File: config.mk
export PLATFORM = asap7
export DESIGN_NAME = fifo_1r1w_flex
export DESIGN_NICKNAME = d
export VERILOG_FILES = /design/src/rtl/fifo_1r1w_flex.sv
export SDC_FILE = /design/constraint.sdc
export NUM_CORES = 1
export LEC_CHECK = 0
export BUFFER_PORTS_ARGS = -buffer_cell BUFx4_ASAP7_75t_R
export CORE_MARGIN = 1.2
export CORE_UTILIZATION = 55
export CORNER = WC
export DETAILED_ROUTE_END_ITERATION = 6
export PLACE_DENSITY = 0.85
export SYNTH_ARGS = -nofsm -noshare
export SYNTH_HDL_FRONTEND = slang
export SYNTH_SLANG_ARGS = --single-unit
File: constraint.sdc
# times in ps, capacitances in fF
create_clock -name clk_i -period 410 [get_ports clk_i]
set_clock_uncertainty 10 [all_clocks]
set_input_delay 61.5 -clock clk_i [delete_from_list [all_inputs] [get_ports clk_i]]
set_output_delay 61.5 -clock clk_i [all_outputs]
set_load 2 [all_outputs]
File: src/rtl/fifo_1r1w_flex.sv
// Single-clock FIFO with arbitrary depth and first-word-fall-through output.
// Provides an occupancy count and registered almost-full/almost-empty flags.
module fifo_1r1w_flex #(
    parameter int width_p        = 8,
    parameter int depth_p        = 12,
    parameter int almost_full_p  = depth_p - 2,
    parameter int almost_empty_p = 1
) (
    input  logic                         clk_i,
    input  logic                         reset_i,
    input  logic [width_p-1:0]           data_i,
    input  logic                         valid_i,
    output logic                         ready_o,
    output logic                         valid_o,
    output logic [width_p-1:0]           data_o,
    input  logic                         ready_i,
    output logic [$clog2(depth_p+1)-1:0] count_o,
    output logic                         almost_full_o,
    output logic                         almost_empty_o
);

    localparam int cw_lp = $clog2(depth_p + 1);
    localparam int pw_lp = $clog2(depth_p);

    localparam logic [cw_lp-1:0] depth_c = cw_lp'(depth_p);
    localparam logic [cw_lp-1:0] af_c    = cw_lp'(almost_full_p);
    localparam logic [cw_lp-1:0] ae_c    = cw_lp'(almost_empty_p);
    localparam logic [pw_lp-1:0] last_c  = pw_lp'(depth_p - 1);

    logic [width_p-1:0] mem_q [depth_p];
    logic [pw_lp-1:0]   wr_ptr_q;
    logic [pw_lp-1:0]   rd_ptr_q;
    logic [cw_lp-1:0]   count_q;
    logic [cw_lp-1:0]   count_n;
    logic               almost_full_q;
    logic               almost_empty_q;
    logic               push;
    logic               pop;

    // Handshake outputs come only from the count register, never from valid_i/ready_i.
    assign ready_o = (count_q != depth_c);
    assign valid_o = (count_q != '0);
    assign push    = valid_i & ready_o;
    assign pop     = valid_o & ready_i;

    assign data_o         = mem_q[rd_ptr_q];
    assign count_o        = count_q;
    assign almost_full_o  = almost_full_q;
    assign almost_empty_o = almost_empty_q;

    always_comb begin
        count_n = count_q;
        if (push && !pop) begin
            count_n = count_q + cw_lp'(1);
        end else if (pop && !push) begin
            count_n = count_q - cw_lp'(1);
        end
    end

    always_ff @(posedge clk_i) begin
        if (push) begin
            mem_q[wr_ptr_q] <= data_i;
        end
    end

    // Pointers wrap by explicit compare so non-power-of-two depths work.
    always_ff @(posedge clk_i) begin
        if (reset_i) begin
            wr_ptr_q       <= '0;
            rd_ptr_q       <= '0;
            count_q        <= '0;
            almost_full_q  <= (af_c == '0);
            almost_empty_q <= 1'b1;
        end else begin
            if (push) begin
                wr_ptr_q <= (wr_ptr_q == last_c) ? '0 : wr_ptr_q + pw_lp'(1);
            end
            if (pop) begin
                rd_ptr_q <= (rd_ptr_q == last_c) ? '0 : rd_ptr_q + pw_lp'(1);
            end
            count_q        <= count_n;
            almost_full_q  <= (count_n >= af_c);
            almost_empty_q <= (count_n <= ae_c);
        end
    end

endmodule

======== After elaboration in Yosys (flattened, before gate mapping) ========
Memory sizes are Yosys's and may differ from the RTL's. A register that Yosys moved wholly into a read port is not among the register bits.
Index checks and enable logic that the tools add are counted.
storage, ports and cells
  bits in registers ....................... 14
  memory bits (writable) .................. 96
  input port bits ......................... 12
  output and inout bits ................... 16
  logic and storage cells ................. 30
  memories kept ........................... 1
operators by class
  add/sub/neg operators ................... 4
  magnitude comparators ................... 2
  eq/ne operators ......................... 3
  muxes and demuxes ....................... 8
  bitwise operators ....................... 2
  reductions and logical operators ........ 5
memory list
  memory  depth  width  rd ports  clocked after Yosys merged registers in  write ports  line  source
  mem_q   12     8      1         1                                        1            30    logic [width_p-1:0] mem_q [depth_p];
operators with widths
  kind                 count
  $mux 4               6
  $add 4x1->4 const B  3
  $eq 4x4->1 const B   2
  $ge 4x4->1 const B   1
  $le 4x1->1 const B   1
  $ne 4x4->1 const B   1
  $reduce_bool 4->1    1
  $sub 4x1->4 const B  1
  $and 1x1->1          2
  $logic_and 1x1->1    2
  $logic_not 1->1      2
  $mux 1               2

======== Logic depth before layout (Yosys ltp) ========
Gate-level depths: netlist of the first run.
  depth in word-level cells ............... 7
  mapped depth ............................ 9
  mapped depth without buffers ............ 5

======== Worst setup path before layout of the first run ========
Ideal clock, no wire load.
  path type ............................... register to output
  start ................................... register (tool-made name)
  end ..................................... output port data_o[1]
  arrival time ............................ 353.9 ps
  required time ........................... 338.5 ps
  path slack .............................. -15.4 ps
  stages on the path, launching flop included .. 8
  path buffers ............................ 2
  cells stage by stage .................... DFFHQNx1 > BUFx2 > BUFx2 > NAND2x1 > OA211x2 > OR3x1 > AND3x1 > AO21x1
RTL lines
  item       line  source
  to (decl)  15    output logic [width_p-1:0] data_o,

==> results of run 1 <==
==> worst max path at each step <==
stage,start,slack (ps),to,cells past startpoint
2_1_floorplan,flop,2,data_o[6],7
3_3_place_gp,flop,-38,data_o[4],7
3_5_place_dp,flop,-41,data_o[6],7
4_1_cts,flop,-169,data_o[3],7
5_1_grt,flop,-185,data_o[1],7
6_report,flop,-173,data_o[6],7
==> kinds of logic after synthesis <==
family / count (synthesis) / synth area share
buffers and inverters: 107 / 0.09727
AOI/OAI and AO/OA: 179 / 0.2259
DFF: 114 / 0.4232
xor gates and xnor gates: 5 / 0.01021
and+or+nand+nor: 214 / 0.2434
==> registers in the layout (all words and copies together) (netlist names), named ones only <==
register,flops
almost_empty_o,1
mem_q,96
wr_ptr_q,4
rd_ptr_q,4
almost_full_o,1
count_o,4
==> power by group <==
part | leakage [nW] | switching (W) | internal (W) | total (W)
Sequential | 351 | 0.0000348 | 0.000337 | 0.000373
Clock | 102 | 0.0000996 | 0.000193 | 0.000293
Combinational | 746 | 0.000139 | 0.000196 | 0.000336
Total | 1200 | 0.000273 | 0.000727 | 0.00100
==> per-layer routing <==
layer,routed length (um),GRT usage,vias up
M6,0,0,0
M1,-,-,2154
M5,33,0.02590,0
M7,0,0,-
M3,815,0.1849,398
M4,175,0.02558,42
M2,593,0.2074,3000
==> worst max-delay path: cells and delay by family (launching register included) <==
kind / cells / cell delay, ps
flops: 1 / 110
buf+inv: 2 / 88
compound gates: 2 / 91
simple gates: 3 / 93
==> stage by stage <==
step	power, W	setup TNS [ps]	instance area (um^2)	utilization
floorplan	0.0006266	0	78.70	-
detailed placement	0.0006856	-302.0	81.31	0.5895
global route	0.001028	-1498	90.13	0.6535
CTS	0.0009858	-1327	88.14	0.6390
finish	0.001002	-1315	90.13	0.6535
global placement	0.0006806	-280.2	81.31	0.5895
==> cell type report <==
class	instances	area, um^2	area share
inverter	53	2.347	0.02604
multi-input combinational	398	38.08	0.4225
clock buffer	31	5.132	0.05694
clock inverter	1	0.07290	0.0008088
timing repair buffer	81	8.704	0.09657
sequential	114	33.29	0.3693
tap	86	2.508	0.02782
==> cells in the mapped netlist <==
cell / n
BUFx2: 31
NAND2x1: 51
AO21x2: 1
OR2x2: 11
OR3x1: 21
AND3x1: 31
OAI21x1: 1
DFFHQNx1: 114
OA211x2: 43
INVx1: 53
NOR2x1: 72
NAND2x2: 1
AO21x1: 98
AND4x1: 5
BUFx12f: 3
AND2x2: 14
BUFx3: 11
OR4x1: 4
XOR2x2: 2
XNOR2x2: 3
NOR3x1: 2
AOI21x1: 13
OR5x1: 2
AOI211x1: 1
OA21x2: 22
BUFx6f: 9
==> repair_timing <==
action,CTS,global route
setup endpoints to repair,36,83
resized for setup,6,52
pin swaps,4,4
gates cloned,0,4
setup buffers,9,1
hold buffers,10,0
hold endpoints to repair,84,0
==> results.ini, run 1 <==
[timing]
clock.fmax_mhz=1716
tightest_slew_ps=128.6
slew_violations=0
setup_violations=12
holdWs_ps=10.35
fin_crit_ps=582.8
setup_ws_ps=-172.8
rsz0062_at_grt=true
hold_viol_final=0
slew-limit-headroom=0.5982
timing.final.crit_share=1.421

[synthesis]
ys_ff_latch=114
yosysUniqueCellTypes=26
synth-seq-area-share=0.4232
syn_area_um2=78.54
synth_top_area_share=0.4232
synth_area_leaders=DFFHQNx1, AO21x1, NOR2x1, OA211x2, NAND2x1
synthesis.nets=631
netlist_instances=619
syn_avg_cell_area_um2=0.1269
yosysTopAreaCell=DFFHQNx1
yosys_warnings=1

[placement]
hpwlAfterDp_um=1044
dpl.cell_count=709
io_buffers=27
post-place-ws_ps=-41.50
gp_congestion=0.5811

[status]
violations=negative setup slack
outcome=finished with violations

[clocking]
tritoncts=built
htree_num_levels=4
cts_buffers=17
ctsRootBufferMaster=BUFx4
insertion_delay_ps=121
clockBufferDepth=2
clkTransAtPathRegs_ps=21
cts.sinks=114

[routing]
drt-initial-drc-count=145
drt_wl_total_um=1618
wl_per_cell_um=2.118
viasPerCell=7.322
vias=5594
drc=0
ant_nets=0
dr.pass1.iters=4

[floorplan]
core_um2=137.9
io_pins=28
num_rows=43
dieArea_um2=205.9
initial_core_util=0.5694
dieWidth_um=14.35
die_h_um=14.35

[hold_path]
min_to=almost_empty_o
hp-start=reset_i
holdPathStages=4
hold_class=in2reg

[setup_path]
crit_fanout=30
worst_r2r_endpoint=mem_q[6][1]
timing.critical_path.slowest_stage_cell=DFFHQNx3
rrSetupSlack_ps=-2
max_stage_delay_ps=110
path_class=reg2out
reg2reg_from=count_o[1]
start_kind=flop
path_cells=BUFx12f > NAND2x1 > OA211x2 > OR3x1 > AND3x1 > AO21x1 > BUFx4
end_kind=output pin
r2r.worst_path.cells=8
required_ps=339
critPathArrivalTime_ps=511

[power]
ir_worst_vdd_uv=4806
p_leak_nw=1199
power.density_nw_per_um2=11110

[final_layout]
antenna_cells=0
drive_gt1_frac=0.3230
finalNonFillerCells=764
areaGrowthSynthToFinish_pct=14.76
finalNetCount=677
nFillCells=625
final_common_cell=DFFHQNx1
mostFrequentLayoutCells=DFFHQNx1, AO21x1, NOR2x1

[global_route]
overflow=0
grt_max_degree=31
grt_pass1_wl_um=2444
grt_use_total=0.09137
grt_pass1_vias=5054

[job]
cap_violations=0

(Power assumes the default switching activity.)
==> run 2: changes to the inputs <==
--- a/config.mk
+++ b/config.mk
@@ -9,8 +9,11 @@
 export CORE_MARGIN = 1.2
 export CORE_UTILIZATION = 55
 export CORNER = WC
+export CTS_BUF_LIST = BUFx16f_ASAP7_75t_R
 export DETAILED_ROUTE_END_ITERATION = 6
 export PLACE_DENSITY = 0.85
+export RECOVER_POWER = 50
+export SETUP_SLACK_MARGIN = 5.0
 export SYNTH_ARGS = -nofsm -noshare
 export SYNTH_HDL_FRONTEND = slang
 export SYNTH_SLANG_ARGS = --single-unit
==> run 2 against run 1 <==
The run still ends with negative setup slack unresolved. Clock power rose by 40%. Final cell count fell by 2.5%. Sequential power barely moved. Clock-buffer cell count fell by 10. Via count fell by 5.2%.
==> results.ini, run 2 (synthesis results as in run 1) <==
[final_layout]
finalNetCount=658  ; was 677
final_common_cell=DFFHQNx1  ; unchanged
drive_gt1_frac=0.2914  ; was 0.3230
top_register=mem_q  ; unchanged
largest_reg_flops=96  ; unchanged
areaGrowthSynthToFinish_pct=13.92  ; was 14.76%
mostFrequentLayoutCells=DFFHQNx1, AO21x1, NOR2x1  ; unchanged
antenna_cells=0  ; unchanged
finalNonFillerCells=745  ; was 764

[timing]
fin_crit_ps=545.3  ; was 582.8 ps
clock.fmax_mhz=1834  ; was 1716 MHz
slew_violations=0  ; unchanged
tightest_slew_ps=117.6  ; was 128.6 ps
setup_ws_ps=-135.3  ; was -172.8 ps
holdWs_ps=5.016  ; was 10.35 ps
setup_violations=8  ; was 12
slew-limit-headroom=0.6325  ; was 0.5982
timing.final.crit_share=1.330  ; was 1.421
tns_ps=-1049  ; was -1315 ps
rsz0062_at_grt=true  ; unchanged
hold_viol_final=0  ; unchanged

[power]
clockPowerShare=0.373  ; was 0.292
netSwitchingFraction=0.2683  ; was 0.2730
combPwrFrac=0.289  ; was 0.336
ir_worst_vdd_uv=5733  ; was 4806 uV
power_switching_w=0.0002943  ; was 0.0002735 W
power_w=0.001097  ; was 0.001002 W
power.density_nw_per_um2=12260  ; was 11110 nW/um^2
p_seq_frac=0.339  ; was 0.372
p_leak_nw=1175  ; was 1199 nW
p_int_w=0.0008013  ; was 0.0007271 W

[routing]
drt-initial-drc-count=167  ; was 145
ant_nets=0  ; unchanged
drt_wl_total_um=1450  ; was 1618 um
dr.pass1.iters=4  ; unchanged
wl_per_cell_um=1.946  ; was 2.118 um
viasPerCell=7.118  ; was 7.322
vias=5303  ; was 5594
drc=0  ; unchanged

[clocking]
clockBufferDepth=2  ; unchanged
tritoncts=built  ; unchanged
clkTransAtPathRegs_ps=15  ; was 21 ps
ctsHoldBuffers=0  ; was 10
cts_buffers=17  ; unchanged
ctsRootBufferMaster=BUFx16f  ; was BUFx4
insertion_delay_ps=81  ; was 121 ps
htree_num_levels=4  ; unchanged
cts.sinks=114  ; unchanged

[setup_path]
crit_fanout=28  ; was 30
max_stage_delay_ps=117  ; was 110 ps
critPathArrivalTime_ps=474  ; was 511 ps
timing.critical_path.slowest_stage_cell=DFFHQNx3  ; unchanged
path_buf_inv=2  ; unchanged
end_kind=output pin  ; unchanged
required_ps=339  ; about the same
start_kind=flop  ; unchanged
path_cells=BUFx10 > OA211x2 > OR3x1 > AND3x1 > AO21x1 > BUFx4  ; was BUFx12f > NAND2x1 > OA211x2 > OR3x1 > AND3x1 > AO21x1 > BUFx4
path_delay_family=flip-flops  ; unchanged
cp.depth=6  ; was 7
path_class=reg2out  ; unchanged
r2r.worst_path.cells=6  ; was 8

[floorplan]
dieWidth_um=14.35  ; unchanged
io_pins=28  ; unchanged
num_rows=43  ; unchanged
initial_core_util=0.5694  ; unchanged
die_h_um=14.35  ; unchanged
core_um2=137.9  ; unchanged
dieArea_um2=205.9  ; unchanged

[global_route]
overflow=0  ; unchanged
grt_pass1_vias=4827  ; was 5054
grt_pass1_wl_um=2330  ; was 2444 um
grt_use_total=0.08714  ; was 0.09137
grt_max_degree=29  ; was 31

[hold_path]
holdPathStages=2  ; was 4
hold_class=in2reg  ; unchanged

[status]
violations=negative setup slack  ; unchanged
outcome=finished with violations  ; unchanged

[placement]
io_buffers=27  ; unchanged
gp_congestion=0.5662  ; was 0.5811
hpwlAfterDp_um=984.5  ; was 1044 um
dpl.cell_count=708  ; was 709

[job]
cap_violations=0  ; unchanged

[run 2: power by group through the flow]
stage	logic (W)	registers, W	clock network (W)
after detailed placement	0.000310	0.000378	0
after global routing	0.000331	0.000373	0.000422
after floorplan	0.000253	0.000374	0
after CTS	0.000312	0.000372	0.000411
final	0.000316	0.000371	0.000409
after global placement	0.000307	0.000377	0
[run 2: timing repair]
item,CTS,global route
endpoints found under the setup margin,37,51
cloned,0,0
gates resized for setup,2,7
pin swaps,1,2
setup buffers,1,4
[run 2: cell type report]
| class | instances | area, um^2 |
|---|---|---|
| repair buffers | 62 | 6.197 |
| clock buffers | 21 | 6.736 |
| clock inverters | 11 | 0.7873 |
| fillers | 639 | 48.45 |
| inverters | 53 | 2.318 |
| flip-flops and latches | 114 | 33.27 |
| well taps | 86 | 2.508 |
| multi-input cells | 398 | 37.66 |
[run 2: worst register-to-register path: stages, from the launching register on]
cell      delay, ps
DFFHQNx1         98
NAND2x1          61
OA21x2           60
AND4x1           53
BUFx4f           49
NOR2x1           31
AO21x1           37
[run 2: through the flow]
| stage | worst slack, ps | instance area [um^2] | util |
|---|---|---|---|
| 3_5_place_dp | -41.40 | 81.44 | 0.5905 |
| 5_1_grt | -144.2 | 89.48 | 0.6487 |
| 4_1_cts | -132.4 | 89.07 | 0.6458 |
| 3_3_place_gp | -38.24 | 81.44 | 0.5905 |
| 2_1_floorplan | 6.058 | 78.73 | - |
| 6_report | -135.3 | 89.48 | 0.6487 |
[run 2: per-layer routing]
metal,routed length [um],track usage
M2,567,0.2038
M3,708,0.1724
M4,150,0.02729
M5,23,0.02036
M6,0,0
M7,0,0
[run 2: worst paths after layout]
kind	start	end	slack (ps)
setup / recovery	flop	data_o[3]	-135
hold / removal	reset_i	wr_ptr_q[3]	5
setup reg to reg	count_o[1]	mem_q[10][6]	0.07
hold reg to reg	mem_q[3][7]	mem_q[3][7]	87
==> run 3: changes to the inputs <==
==> constraint.sdc (replaced) <==
# times in ps, capacitances in fF
create_clock -name clk_i -period 490 [get_ports clk_i]
set_clock_uncertainty 10 [all_clocks]
set_input_delay 73.5 -clock clk_i [delete_from_list [all_inputs] [get_ports clk_i]]
set_output_delay 73.5 -clock clk_i [all_outputs]
set_load 2 [all_outputs]
==> run 3 against run 2 <==
The flow still finishes with violations (negative setup slack). Register-to-register slack improved by 6 ps. Combinational power shrank 13%. Sequential power fell by 16%. Via count increased by 6.0%. Sequential share of layout area down 0.29 points. Critical path type unchanged. First-iteration DRC count shrank 27%. Critical path depth increased by 2. Clock-buffer cell count down 1.
==> results.ini, run 3 (synthesis results as in run 1) <==
[clocking]
clockBufferDepth=2  ; unchanged
tritoncts=built  ; unchanged
cts.sinks=114  ; unchanged
htree_num_levels=4  ; unchanged
cts_buffers=17  ; unchanged
insertion_delay_ps=85  ; was 81 ps
ctsHoldBuffers=0  ; unchanged
clkTransAtPathRegs_ps=15  ; about the same
ctsRootBufferMaster=BUFx16f  ; unchanged

[placement]
placed_cell_area_um2=80.77  ; was 81.44 um^2
io_buffers=27  ; unchanged
gp_congestion=0.5964  ; was 0.5662
hpwlAfterDp_um=1056  ; was 984.5 um
dpl.cell_count=706  ; was 708

[global_route]
overflow=0  ; unchanged
grt_max_degree=17  ; was 29
grt_use_total=0.09629  ; was 0.08714
grt_pass1_wl_um=2533  ; was 2330 um
grt_pass1_vias=5018  ; was 4827

[floorplan]
core_um2=137.9  ; unchanged
num_rows=43  ; unchanged
io_pins=28  ; unchanged
die_h_um=14.35  ; unchanged
dieWidth_um=14.35  ; unchanged
initial_core_util=0.5694  ; unchanged
dieArea_um2=205.9  ; unchanged

[setup_path]
end_kind=output pin  ; unchanged
required_ps=407  ; was 339 ps
start_kind=flop  ; unchanged
critPathArrivalTime_ps=477  ; was 474 ps
crit_fanout=7  ; was 28
path_class=reg2out  ; unchanged

[routing]
drt-initial-drc-count=122  ; was 167
wl_per_cell_um=2.169  ; was 1.946 um
vias=5621  ; was 5303
drt_wl_total_um=1616  ; was 1450 um
viasPerCell=7.545  ; was 7.118
dr.pass1.iters=4  ; unchanged
drc=0  ; unchanged
ant_nets=0  ; unchanged

[power]
power_w=0.0009132  ; was 0.001097 W
ir_worst_vdd_uv=3654  ; was 5733 uV
power.density_nw_per_um2=10120  ; was 12260 nW/um^2
p_leak_nw=1204  ; was 1175 nW

[status]
outcome=finished with violations  ; unchanged
violations=negative setup slack  ; unchanged

[final_layout]
design_area_um2=90.19  ; was 89.48 um^2
largest_reg_flops=96  ; unchanged
antenna_cells=0  ; unchanged
areaGrowthSynthToFinish_pct=14.83  ; was 13.92%
finalNonFillerCells=745  ; unchanged
finalNetCount=659  ; was 658
top_register=mem_q  ; unchanged
final_common_cell=DFFHQNx1  ; unchanged
drive_gt1_frac=0.2868  ; was 0.2914
mostFrequentLayoutCells=DFFHQNx1, AO21x1, NOR2x1  ; unchanged

[timing]
hold_viol_final=0  ; unchanged
timing.final.crit_share=1.145
clock.fmax_mhz=1783
rsz0062_at_grt=true  ; unchanged
slew-limit-headroom=0.3137  ; was 0.6325
tightest_slew_ps=219.6  ; was 117.6 ps
slew_violations=0  ; unchanged
setup_violations=8  ; unchanged
setup_ws_ps=-70.88  ; was -135.3 ps
fin_crit_ps=560.9

[job]
cap_violations=0  ; unchanged

[hold_path]
hold_class=in2reg  ; unchanged

==> run 3: per-stage QoR <==
step	worst slack, ps	utilization	hold slack [ps]	TNS [ps]
4_1_cts	-60.57	0.6541	16.98	-467.5
3_5_place_dp	19.40	0.5856	87.13	0
3_3_place_gp	22.19	0.5856	86.33	0
5_1_grt	-76.74	0.6539	14.27	-601.8
6_report	-70.88	0.6539	15.65	-508.5
2_1_floorplan	52.59	-	84.63	0
==> run 3: routing by layer <==
layer	global-route usage	wire, um	vias up
M7	0	0	-
M6	0	0	0
M5	0.02827	47	0
M4	0.03013	188	53
M3	0.1944	802	411
M2	0.2155	577	3040
M1	-	-	2117
==> run 3: timing repair <==
item                                   4_1_cts  5_1_grt
setup buffers                                3        0
gates cloned                                 5        0
resized for setup                           39        3
setup endpoints to repair                    8        8
endpoints found under the hold margin        0        0
pin swaps                                   19        9
==> run 3: worst max-delay path, stage by stage, from the launching register on <==
cell and delay [ps]:
DFFHQNx3 102, BUFx12f 41, BUFx6f 33, NAND2x1 17, OA211x2 59, OR3x1 46
AND3x1 29, AO21x1 38, BUFx6f 28
==> run 3: power breakdown <==
part / internal [W] / leakage (nW) / switching [W] / total (W)
clock: 0.000222 / 150 / 0.000102 / 0.000324
sequential: 0.000284 / 351 / 0.0000284 / 0.000313
combinational: 0.000159 / 704 / 0.000117 / 0.000276
==> run 3: final timing paths <==
path / to / slack [ps] / from / cells after the start
max: data_o[3] / -71 / flop / 8
min: wr_ptr_q[2] / 16 / reset_i / 2
max reg2reg: mem_q[9][7] / 6 / count_o[0] / 6
min reg2reg: mem_q[3][0] / 88 / mem_q[3][0] / 2
==> run 3: cell type report <==
class | instances | area (um^2)
sequential | 114 | 33.27
clock inverter | 11 | 0.6561
inverter | 53 | 2.333
fill | 567 | 47.73
tap | 86 | 2.508
timing repair buffer | 63 | 7.407
multi-input combinational | 398 | 37.60
clock buffer | 20 | 6.415
